**src/rtl/pdm_deserializer.sv**
```systemverilog
// PDM microphone receiver: generates the mic clock, samples the 1-bit stream at the end
// of each high phase and packs WORD_W bits MSB-first into words behind a valid/ready handshake.
module pdm_deserializer #(
    parameter int CLK_DIV = 25,
    parameter int WORD_W  = 16
) (
    input  logic              clock_i,
    input  logic              reset_n_i,
    input  logic              enable_i,
    input  logic              pdm_data_i,
    output logic              pdm_clk_o,
    output logic              pdm_lrsel_o,
    output logic [WORD_W-1:0] data_o,
    output logic              valid_o,
    input  logic              ready_i,
    output logic              overrun_o
);

    // state | meaning
    // IDLE  | mic clock parked low, counters and partial word cleared
    // RUN   | mic clock toggling, one bit captured per falling edge of pdm_clk_o
    typedef enum logic {
        IDLE = 1'b0,
        RUN  = 1'b1
    } state_t;

    localparam int DIV_W = (CLK_DIV > 1) ? $clog2(CLK_DIV) : 1;
    localparam int BIT_W = (WORD_W > 1) ? $clog2(WORD_W) : 1;
    localparam logic [DIV_W-1:0] DIV_LAST = DIV_W'(CLK_DIV - 1);
    localparam logic [BIT_W-1:0] BIT_LAST = BIT_W'(WORD_W - 1);

    state_t            state_q, state_d;
    logic [DIV_W-1:0]  div_cnt_q, div_cnt_d;
    logic [BIT_W-1:0]  bit_cnt_q, bit_cnt_d;
    logic [WORD_W-2:0] shreg_q, shreg_d;
    logic              pdm_clk_q, pdm_clk_d;
    logic [WORD_W-1:0] data_q, data_d;
    logic              valid_q, valid_d;
    logic              overrun_q, overrun_d;
    logic              sync1_q, sync2_q;
    logic [WORD_W-1:0] word;
    logic              complete;

    always_ff @(posedge clock_i or negedge reset_n_i) begin
        if (!reset_n_i) begin
            sync1_q <= 1'b0;
            sync2_q <= 1'b0;
        end else begin
            sync1_q <= pdm_data_i;
            sync2_q <= sync1_q;
        end
    end

    always_ff @(posedge clock_i or negedge reset_n_i) begin
        if (!reset_n_i) begin
            state_q   <= IDLE;
            div_cnt_q <= '0;
            bit_cnt_q <= '0;
            shreg_q   <= '0;
            pdm_clk_q <= 1'b0;
            data_q    <= '0;
            valid_q   <= 1'b0;
            overrun_q <= 1'b0;
        end else begin
            state_q   <= state_d;
            div_cnt_q <= div_cnt_d;
            bit_cnt_q <= bit_cnt_d;
            shreg_q   <= shreg_d;
            pdm_clk_q <= pdm_clk_d;
            data_q    <= data_d;
            valid_q   <= valid_d;
            overrun_q <= overrun_d;
        end
    end

    assign word = {shreg_q, sync2_q};

    always_comb begin
        state_d   = state_q;
        div_cnt_d = div_cnt_q;
        bit_cnt_d = bit_cnt_q;
        shreg_d   = shreg_q;
        pdm_clk_d = pdm_clk_q;
        data_d    = data_q;
        valid_d   = valid_q;
        overrun_d = overrun_q;
        complete  = 1'b0;

        case (state_q)
            IDLE: begin
                pdm_clk_d = 1'b0;
                div_cnt_d = '0;
                bit_cnt_d = '0;
                if (enable_i) begin
                    state_d = RUN;
                end
            end
            RUN: begin
                if (!enable_i) begin
                    state_d   = IDLE;
                    pdm_clk_d = 1'b0;
                    div_cnt_d = '0;
                    bit_cnt_d = '0;
                    shreg_d   = '0;
                    overrun_d = 1'b0;
                end else if (div_cnt_q == DIV_LAST) begin
                    div_cnt_d = '0;
                    pdm_clk_d = ~pdm_clk_q;
                    // Falling edge of the mic clock ends the high phase: data is valid now.
                    if (pdm_clk_q) begin
                        shreg_d = word[WORD_W-2:0];
                        if (bit_cnt_q == BIT_LAST) begin
                            complete  = 1'b1;
                            bit_cnt_d = '0;
                        end else begin
                            bit_cnt_d = bit_cnt_q + 1'b1;
                        end
                    end
                end else begin
                    div_cnt_d = div_cnt_q + 1'b1;
                end
            end
            default: state_d = IDLE;
        endcase

        if (valid_q && ready_i) begin
            valid_d = 1'b0;
        end
        // A completed word only lands if the output slot is free or being emptied this cycle.
        if (complete) begin
            if (!valid_q || ready_i) begin
                data_d  = word;
                valid_d = 1'b1;
            end else begin
                overrun_d = 1'b1;
            end
        end
    end

    assign pdm_clk_o   = pdm_clk_q;
    assign pdm_lrsel_o = 1'b0;
    assign data_o      = data_q;
    assign valid_o     = valid_q;
    assign overrun_o   = overrun_q;

endmodule

```
**config.mk**
```make
export PLATFORM = asap7
export DESIGN_NAME = pdm_deserializer
export DESIGN_NICKNAME = d
export VERILOG_FILES = /design/src/rtl/pdm_deserializer.sv
export SDC_FILE = /design/constraint.sdc
export NUM_CORES = 1
export LEC_CHECK = 0
export BUFFER_PORTS_ARGS = -buffer_cell BUFx2_ASAP7_75t_R
export CORE_ASPECT_RATIO = 1.4
export CORE_MARGIN = 1
export CORE_UTILIZATION = 55
export CORNER = WC
export CTS_CLUSTER_DIAMETER = 15
export DETAILED_ROUTE_END_ITERATION = 10
export PLACE_DENSITY = 0.74
export SYNTH_ARGS = -nofsm -noshare
export SYNTH_HDL_FRONTEND = slang
export SYNTH_SLANG_ARGS = --single-unit
```
**constraint.sdc**
```tcl
# times in ps, capacitances in fF
create_clock -name clock_i -period 930 [get_ports clock_i]
set_clock_uncertainty 15 [all_clocks]
set_input_delay 232.5 -clock clock_i [delete_from_list [all_inputs] [get_ports clock_i]]
set_output_delay 232.5 -clock clock_i [all_outputs]
set_load 5 [all_outputs]
```
* Yosys cells after proc, flatten, opt, wreduce, memory -nomap -nowiden
Index checks and enable logic that the tools add are counted.
** Storage, ports and cells
- Register bits after elaboration :: 46
- Bits in latches :: 0
- Memory bits (writable) :: 0
- Bits in read-only memories :: 0
- Input port bits :: 5
- Output and inout bits :: 20
- Word-level logic and storage cells :: 53
- Memories kept :: 0
** Operators by class
- $add $sub $neg :: 2
- Multipliers :: 0
- Div/mod/pow operators :: 0
- Magnitude comparators :: 0
- Eq/ne operators :: 6
- Shift operators :: 0
- Multiplexer cells :: 27
- Bitwise gates (word level) :: 2
- Reductions and logical operators :: 6
** Operators with widths (number)
- two-way mux 15 bit :: 3
- two-way mux 4 bit :: 4
- two-way mux 1 bit :: 15
- two-way mux 5 bit :: 2
- one-hot mux 5 bit (2 select lines) :: 1
- one-hot mux 4 bit (2 select lines) :: 1
- != test 3 x 2 -> 1 bit (second input constant) :: 2
- adder 5 x 1 -> 5 bit (second input constant) :: 1
- == test 5 bit (second input constant) :: 1
- adder 4 x 1 -> 4 bit (second input constant) :: 1
- == test 4 bit (second input constant) :: 1
- != test 2 x 1 -> 1 bit (second input constant) :: 2
- AND reduction 2 bit :: 2
- AND reduction 3 bit :: 1
- inverter 1 bit :: 2
- one-hot mux 1 bit (2 select lines) :: 1
- logical AND 1 bit :: 1
- zero test 1 bit :: 1
- logical OR 1 bit :: 1

* Logic depth before layout (Yosys ltp)
Gate-level depths: netlist of the first run.
- Depth in word-level cells :: 7
- Gate-level depth with buffers :: 6

* Worst setup path after synthesis of the first run
OpenSTA, ideal clock, no wires.
- Kind :: input port to flip-flop
- From :: input port ready_i
- To :: register data_q[10] (netlist: data_o[10])
- Setup time :: 37.9 ps
- Arrival time :: 433.9 ps
- Required time :: 877.1 ps
- Setup slack :: 443.2 ps
- Stages on the path :: 6
- Cells stage by stage :: NOR2x1 > OR5x1 > BUFx6f > BUFx12f > OA21x2 > AOI21x1
** Between the ends
- Word-level cells in the longest chain between the ends :: 2
** Ends and longest elaborated chain
- from (decl) :: line 15 : input logic ready_i,
- logical OR 1 bit :: line 131 : if (!valid_q || ready_i) begin
- AND reduction 2 bit (no line)
- to (signal assigned) :: line 70 : data_q <= data_d;
- to (decl) :: line 37 : logic [WORD_W-1:0] data_q, data_d;
Every way passes these cells.
A chain may end at the register's enable or synchronous reset.

* Worst setup path in the final report of the first run
- From :: input port enable_i
- To :: register data_q[5] (netlist: data_o[5])
** Between the ends
- Word-level cells in the longest chain between the ends :: 3
** Ends and longest elaborated chain
- from (decl) :: line 9 : input logic enable_i,
- two-way mux 1 bit :: line 99 : if (!enable_i) begin
- two-way mux 1 bit :: line 89 : case (state_q)
- AND reduction 2 bit (no line)
Every way passes these cells.

==> out/metrics.cfg, run 1 <==
[outcome]
status = finished clean

[placed_design]
io_buffers = 23
place.gp.congestion = 0.540
dp_hpwl_um = 340
place_area_um2 = 34.7
place_inst = 299
dp_slack_ps = 286

[cts]
ctsRootBufferMaster = BUFx2
clock_path_buffers = 2
cts_resized = 0
htreeDepth = 2
cts_tree = built
clkSlewWorstSetupHoldPaths_ps = 61
numCtsBuffers = 5
clk_latency_ps = 84
cts_sinks = 46
cts_setup_buffers = 0
cts_hold_buf = 0

[timing]
hold_viol = 0
period_minus_slack_ps = 551
setup_tns_ps = 0
min_period_over_period = 0.592
fmax_mhz = 1820
rsz0062_at_grt = false
setup_viol = 0
setup_ws_ps = 379
worst_slew_pin_slew_ps = 226
drv_slew = 0
slew_headroom = 0.295

[finish]
fin_util = 0.656
layout.cells.non_filler = 307
drive_gt1_frac = 0.272
nets = 247
fin_area_um2 = 35.5
area_growth_syn_to_layout_pct = 16.0
n_antenna_cell = 0
final_cell_mix = 46 x DFFASRHQNx1, 46 x TIEHIx1, 29 x BUFx2, 24 x INVx1, 18 x OA21x2

[yosys]
avgSynthCellArea_um2 = 0.174
yosys_warnings = 1
synth_top_area_frac = 0.570
synth.distinct_cells = 29
ys_seq_area_frac = 0.570
syn-cell-area_um2 = 30.6
syn_inst = 176
synth.area.top_cells = DFFASRHQNx1 57%, OAI22x1 6.2%, OA21x2 6.0%
ys_ff_latch = 46
yosys.area.top_type = DFFASRHQNx1

[power_and_ir_drop]
power.density_nw_per_um2 = 1740
ir_drop_v = 0.000554
power.leakage_nw = 338

[global_route]
track_usage = 0.0730
grt_pass1_wl_um = 820
grt_max_degree = 36
overflow = 0
grt_pass1_vias = 1756

[die]
fp.coreArea_um2 = 54.1
ioPinCount = 25
die_area_um2 = 89.9
rows = 32
start_util = 0.566
die_y_um = 10.8
dieWidth_um = 8.31

[worst_hold_path]
min_to = sync2_q
hold_depth = 1
min-delay-path-class = flop to flop
hp-start = sync1_q

[worst_setup_path]
timing.rr.start = bit_cnt_q[0]
required_ps = 973
crit_type = input port to flop
r2r_end = data_o[5]
start_kind = input port
end_kind = flop
arrival_ps = 593
path_max_fanout = 17
r2r_slack_ps = 407
r2r_cells = 4

[drt]
wl_per_cell_um = 1.54
wirelength_um = 474
avgViaCountPerCell = 5.88
drt_iter0_markers = 80
drcViolationCount = 0
vias = 1805
first_pass_iters = 2
drtAntennaViolNets = 0

[job]
max_cap_viol_count = 0

## routing by layer
| layer | global-route usage | up-vias | wire, um |
|---|---|---|---|
| M6 | 0 | 0 | 0 |
| M7 | 0 | - | 0 |
| M5 | 0.0231 | 0 | 14 |
| M4 | 0.0247 | 16 | 33 |
| M1 | - | 671 | - |
| M2 | 0.149 | 1042 | 160 |
| M3 | 0.160 | 76 | 267 |
## synth_stat cells, drive strengths merged
cell	number
AOI21	14
OR3	7
INV	24
NOR2	3
OR5	1
NAND2	7
AND4	1
AO21	1
OA211	1
OA21	18
AND2	3
DFFASRHQN	46
OAI21	4
TIELO	1
TIEHI	1
XOR2	3
OR2	5
OAI22	13
OR4	4
AND3	6
BUF	10
NAND3	1
AO22	2
## final cells by class
| class | instances | area (um2) |
|---|---|---|
| Inverter | 24 | 1.05 |
| Tie cell | 47 | 2.06 |
| Tap cell | 64 | 1.87 |
| Multi-Input combinational cell | 94 | 10.5 |
| Timing Repair Buffer | 24 | 1.75 |
| Clock inverter | 1 | 0.0729 |
| Fill cell | 296 | 18.6 |
| Clock buffer | 7 | 0.773 |
| Sequential cell | 46 | 17.4 |
## cell families (layout without fill, tap and decap cells)
| group | after synthesis | count (layout) | synth area share |
|---|---|---|---|
| DFF | 46 | 46 | 0.570 |
| other | 2 | 47 | 0.00286 |
| AOI/OAI and AO/OA | 53 | 53 | 0.206 |
| xor gates and xnor gates | 3 | 3 | 0.0157 |
| and+or+nand+nor | 38 | 38 | 0.121 |
| buffers and inverters | 34 | 56 | 0.0848 |
## critical path: stages
cell and delay [ps]:
BUFx2 30, INVx1 26, OR5x1 138, NOR2x2 100
OA21x2 59
## stage by stage
step	power [mW]	hold slack [ps]
finish	0.0617	51.5
global route	0.0635	58.1
CTS	0.0620	52.5
detailed placement	0.0365	54.3
global placement	0.0364	52.7
floorplan	0.0353	52.2
## flip-flops by register name, summed over array words and instances, names as in the netlist
signal,flops
sync1_q,1
valid_o,1
data_o,16
state_q,1
sync2_q,1
overrun_o,1
bit_cnt_q,4
pdm_clk_o,1
shreg_q,15
div_cnt_q,5
## worst max-delay path by stage
stage,startpoint,cells after the start,end,slack (ps)
final,enable_i,5,data_o[5],379
after global routing,enable_i,5,data_o[1],370
after CTS,enable_i,5,data_o[5],383
after detailed placement,enable_i,5,data_o[5],286
after global placement,enable_i,5,data_o[1],294
after floorplan,ready_i,6,data_o[10],443
## power breakdown
part           internal, mW  switching (mW)
Clock                0.0118          0.0144
Sequential           0.0304        0.000384
Combinational      0.000911         0.00339
No activity file was read; power rests on OpenSTA's default activity.
==> run 2, diff against run 1 <==
--- a/config.mk
+++ b/config.mk
@@ -5,6 +5,7 @@
 export SDC_FILE = /design/constraint.sdc
 export NUM_CORES = 1
 export LEC_CHECK = 0
+export ABC_AREA = 1
 export BUFFER_PORTS_ARGS = -buffer_cell BUFx2_ASAP7_75t_R
 export CORE_ASPECT_RATIO = 1.4
 export CORE_MARGIN = 1
@@ -12,7 +13,7 @@
 export CORNER = WC
 export CTS_CLUSTER_DIAMETER = 15
 export DETAILED_ROUTE_END_ITERATION = 10
-export PLACE_DENSITY = 0.74
+export PLACE_DENSITY = 0.73
 export SYNTH_ARGS = -nofsm -noshare
 export SYNTH_HDL_FRONTEND = slang
 export SYNTH_SLANG_ARGS = --single-unit
==> constraint.sdc (replaced) <==
# times in ps, capacitances in fF
create_clock -name clock_i -period 520 [get_ports clock_i]
set_clock_uncertainty 15 [all_clocks]
set_input_delay 130 -clock clock_i [delete_from_list [all_inputs] [get_ports clock_i]]
set_output_delay 130 -clock clock_i [all_outputs]
set_load 5 [all_outputs]
==> out/metrics.cfg, run 2 <==
[cts]
cts_hold_buf = 0
cts_tree = built
clkSlewWorstSetupHoldPaths_ps = 59
htreeDepth = 2
cts_sinks = 46
cts_resized = 0
clk_latency_ps = 82
numCtsBuffers = 5
ctsRootBufferMaster = BUFx2
cts_setup_buffers = 0
clock_path_buffers = 2

[finish]
area_growth_syn_to_layout_pct = 15.0
drive_gt1_frac = 0.270
fillers = 399
seq_area_um2 = 17.4
layout.cells.non_filler = 418
nets = 349
n_antenna_cell = 0
multi_input_area_um2 = 19.2
fin_area_um2 = 46.0
largest_register_ffs = 16
fin_util = 0.642
final_cell_mix = 46 x DFFASRHQNx1, 46 x TIEHIx1, 44 x INVx1, 35 x BUFx2, 34 x OAI21x1

[outcome]
status = finished clean

[placed_design]
place_inst = 411
dp_hpwl_um = 423
place_area_um2 = 45.5
place.gp.congestion = 0.509
io_buffers = 23
dp_slack_ps = 62.5

[worst_setup_path]
cp_num_buf_inv = 1
path_delay_family = simple AND/OR/NAND/NOR gates
cp_slowest_cell = DFFASRHQNx1
crit_type = flop to flop
critPathMaxStageDelay_ps = 131
end_kind = flop
path_max_fanout = 18
cp_cell_sequence = NAND2x2 -> NOR2x2 -> NAND2x2 -> INVx2 -> NAND2x2 -> OAI21x1 -> NAND2x2
arrival_ps = 500
cpMostUsedCell = NAND2x2
start_kind = flop
required_ps = 559
worstSetupPathDepth = 7
r2r_cells = 7

[timing]
slew_headroom = 0.518
worst_slew_pin_slew_ps = 154
setup_tns_ps = 0
period_minus_slack_ps = 461
drv_slew = 0
hold_slack_ps = 23.2
hold_viol = 0
rsz0062_at_grt = false
setup_ws_ps = 59.4
setup_viol = 0
min_period_over_period = 0.886
fmax_mhz = 2170

[global_route]
track_usage = 0.0684
grt_pass1_wl_um = 1000
grt_max_degree = 33
grt_pass1_vias = 2263
overflow = 0

[yosys]
synth_top_area_frac = 0.436
synth.area.top_cells = DFFASRHQNx1 44%, NAND2x2 12%, OAI21x1 9.9%
syn_inst = 269
ys_seq_area_frac = 0.436
yosys_warnings = 1
synth.distinct_cells = 25
yosysMostFrequentCell = DFFASRHQNx1
avgSynthCellArea_um2 = 0.149
ys_ff_latch = 46
yosys.area.top_type = DFFASRHQNx1
async_reset_ff_frac = 1.00
syn-cell-area_um2 = 40.0
synth_flop_cell = DFFASRHQNx1
synth_common_cells = 46 x DFFASRHQNx1, 44 x INVx1, 34 x OAI21x1

[die]
die_y_um = 12.1
start_util = 0.558
ioPinCount = 25
rows = 37
dieWidth_um = 9.21
die_area_um2 = 111
fp.coreArea_um2 = 71.7

[worst_hold_path]
min-delay-path-class = input port to flop
hold_depth = 1

[drt]
drtAntennaViolNets = 0
avgViaCountPerCell = 5.43
drcViolationCount = 0
drt_iter0_markers = 27
wl_per_cell_um = 1.34
vias = 2270
wl_m3_um = 313
m2_length_um = 199
wirelength_um = 561
first_pass_iters = 2
dr_wl_m4_um = 29

[job]
max_cap_viol_count = 0

[power_and_ir_drop]
pwr-share-comb = 0.145
switching_share = 0.365
power.leakage_nw = 444
power_switching_mw = 0.0359
p_int_mw = 0.0621
ir_drop_v = 0.000755
power.density_nw_per_um2 = 2140
total_power_mw = 0.0985
p_seq_frac = 0.502
power.share.clock = 0.353

## run 2: worst paths after layout
path	from	endpoint	slack (ps)
worst max-delay path	div_cnt_q[0]	data_o[13]	59
worst min-delay path	pdm_data_i	sync1_q	23
worst max register to register	div_cnt_q[0]	data_o[13]	59
worst min register to register	sync1_q	sync2_q	52
max in group asynchronous	reset_n_i	shreg_q[13]	318
min in group asynchronous	reset_n_i	data_o[8]	27
## run 2: final cells by class
type	count	share of cell area
repair buffers	32	0.0545
multi-input cells	164	0.416
clock buffers	7	0.0111
flip-flops and latches	46	0.379
inverters	48	0.0478
tie cells	47	0.0446
well taps	74	0.0469
## run 2: worst reg2reg max path, stage by stage (launching register included)
cell and delay, ps:
DFFASRHQNx1 131, NAND2x2 37, NOR2x2 24, NAND2x2 47
INVx2 30, NAND2x2 78, OAI21x1 48, NAND2x2 25
## run 2: logic make-up after synthesis
logic type	after synthesis	share of synthesized area
DFF	46	0.436
buffers and inverters	57	0.0831
AOI/OAI and AO/OA	38	0.111
other	2	0.00219
xor gates and xnor gates	1	0.00401
and+or+nand+nor	125	0.364
## run 2: power by group through the flow
stage	logic (mW)	clock network [mW]	registers, mW
2_1_floorplan	0.0113	0	0.0510
5_1_grt	0.0151	0.0380	0.0495
4_1_cts	0.0143	0.0359	0.0494
3_3_place_gp	0.0141	0	0.0510
3_5_place_dp	0.0143	0	0.0511
6_report	0.0142	0.0348	0.0494
## run 2: layer usage
layer	global-route usage	up-vias	part of all wire
M1	-	913	-
M2	0.142	1256	0.35
M3	0.150	84	0.56
M4	0.0174	17	0.052
M5	0.0243	0	0.032
M6	0	0	0
M7	0	-	0
==> run 3, diff against run 2 <==
--- a/config.mk
+++ b/config.mk
@@ -13,7 +13,8 @@
 export CORNER = WC
 export CTS_CLUSTER_DIAMETER = 15
 export DETAILED_ROUTE_END_ITERATION = 10
-export PLACE_DENSITY = 0.73
+export HOLD_SLACK_MARGIN = 6.0
+export PLACE_DENSITY = 0.83
 export SYNTH_ARGS = -nofsm -noshare
 export SYNTH_HDL_FRONTEND = slang
 export SYNTH_SLANG_ARGS = --single-unit
==> constraint.sdc (replaced) <==
# times in ps, capacitances in fF
create_clock -name clock_i -period 520 [get_ports clock_i]
set_clock_uncertainty 15 [all_clocks]
set_input_delay 78 -clock clock_i [delete_from_list [all_inputs] [get_ports clock_i]]
set_output_delay 78 -clock clock_i [all_outputs]
set_load 5 [all_outputs]
==> out/metrics.cfg, run 3 (synthesis gave the netlist of run 2 again) <==
[worst_setup_path]
crit_end = data_o[15]
timing.rr.start = div_cnt_q[0]
cp_slowest_cell = DFFASRHQNx1
worstSetupPathDepth = 7
critPathMaxStageDelay_ps = 133
r2r_end = data_o[15]
r2r_cells = 7
path_max_fanout = 18
r2r_slack_ps = 59
cpMostUsedCell = NAND2x2
cp_cell_sequence = NAND2x2 -> NOR2x2 -> NAND2x2 -> INVx2 -> NAND2x2 -> OAI21x1 -> NAND2x2
start_kind = flop
required_ps = 564
path_delay_family = simple AND/OR/NAND/NOR gates
crit_type = flop to flop
arrival_ps = 504
crit_start = div_cnt_q[0]
cp_num_buf_inv = 1
end_kind = flop

[finish]
drive_gt1_frac = 0.279
layout.cells.non_filler = 422
final_cell_mix = 46 x DFFASRHQNx1, 46 x TIEHIx1, 44 x INVx1, 38 x BUFx2, 34 x OAI21x1
area_growth_syn_to_layout_pct = 16.1
fillers = 377
largest_register_ffs = 16
nets = 352
fin_area_um2 = 46.5
n_antenna_cell = 0

[timing]
setup_ws_ps = 59.4
fmax_mhz = 2170
setup_viol = 0
hold_viol = 0
slew_headroom = 0.337
hold_slack_ps = 18.4
rsz0062_at_grt = false
drv_slew = 0
period_minus_slack_ps = 461
min_period_over_period = 0.886
worst_slew_pin_slew_ps = 212
setup_tns_ps = 0

[power_and_ir_drop]
power.share.clock = 0.426
power.density_nw_per_um2 = 2410
power_switching_mw = 0.0385
switching_share = 0.345
p_int_mw = 0.0728
power.leakage_nw = 447
p_seq_frac = 0.443
pwr-share-comb = 0.131
ir_drop_v = 0.00126

[drt]
first_pass_iters = 2
wl_per_cell_um = 1.41
wirelength_um = 596
drcViolationCount = 0
drt_iter0_markers = 26
vias = 2308
drtAntennaViolNets = 0
avgViaCountPerCell = 5.47

[cts]
clk_latency_ps = 85
cts_sinks = 46
ctsRootBufferMaster = BUFx2
htreeDepth = 2
clock_path_buffers = 2
clkSlewWorstSetupHoldPaths_ps = 63
cts_hold_buf = 4
cts_resized = 0
cts_setup_buffers = 0
numCtsBuffers = 5
cts_tree = built

[die]
dieWidth_um = 9.21
start_util = 0.558
ioPinCount = 25
rows = 37
fp.coreArea_um2 = 71.7
die_area_um2 = 111
die_y_um = 12.1

[job]
max_cap_viol_count = 0

[placed_design]
place_inst = 409
place.gp.congestion = 0.502
dp_slack_ps = 72.2
place_area_um2 = 45.3
io_buffers = 23
dp_hpwl_um = 454

[worst_hold_path]
min-delay-path-class = input port to flop
hp-start = pdm_data_i

[global_route]
track_usage = 0.0702
grt_pass1_vias = 2305
grt_pass1_wl_um = 1010
grt_max_degree = 32
overflow = 0

[outcome]
status = finished clean

==> run 3: cell types whose count changed in the layout (fill, tap and decap cells not counted) <==
cell    previous run  this run
BUFx10             0         2
BUFx2             35        38
BUFx3              2         1
BUFx5              0         1
BUFx6f             2         0
INVx3              0         1
==> run 3: area by class of cell <==
cell class,count,area (um2),share of cell area
Clock buffer,7,0.773,0.0166
Clock inverter,1,0.0729,0.00157
Inverter,48,2.20,0.0474
Multi-Input combinational cell,164,19.2,0.412
Sequential cell,46,17.4,0.375
Tap cell,74,2.16,0.0464
Tie cell,47,2.06,0.0442
Timing Repair Buffer,35,2.61,0.0561
==> run 3: worst min-delay path, delay by kind of cell <==
family                 cells  cell delay, ps
buffers and inverters      3              75
==> run 3: per-layer routing <==
metal	track usage	wire length, um	up-vias
M7	0	0	-
M6	0	0	0
M5	0.0187	14	0
M4	0.0181	33	19
M3	0.171	346	78
M2	0.130	201	1291
M1	-	-	920
==> run 3: how the worst min path moves through the flow <==
| stage | cells past startpoint | endpoint | slack [ps] |
|---|---|---|---|
| finish | 3 | sync1_q | 18 |
| global route | 3 | sync1_q | 10 |
| CTS | 2 | state_q | 8 |
| detailed placement | 1 | sync2_q | 58 |
| global placement | 1 | sync2_q | 57 |
| floorplan | 0 | bit_cnt_q[0] | 35 |
==> run 3: through the flow <==
step | power [mW] | util
CTS | 0.112 | 0.647
global placement | 0.0651 | 0.631
finish | 0.112 | 0.648
global route | 0.116 | 0.648
detailed placement | 0.0653 | 0.631
floorplan | 0.0623 | -
==> run 3: power by group through the flow <==
stage               combinational, mW  sequential (mW)  clock, mW
detailed placement             0.0142           0.0511          0
finish                         0.0146           0.0495     0.0477
CTS                            0.0146           0.0495     0.0483
global route                   0.0155           0.0496     0.0508
global placement               0.0140           0.0511          0
floorplan                      0.0113           0.0510          0
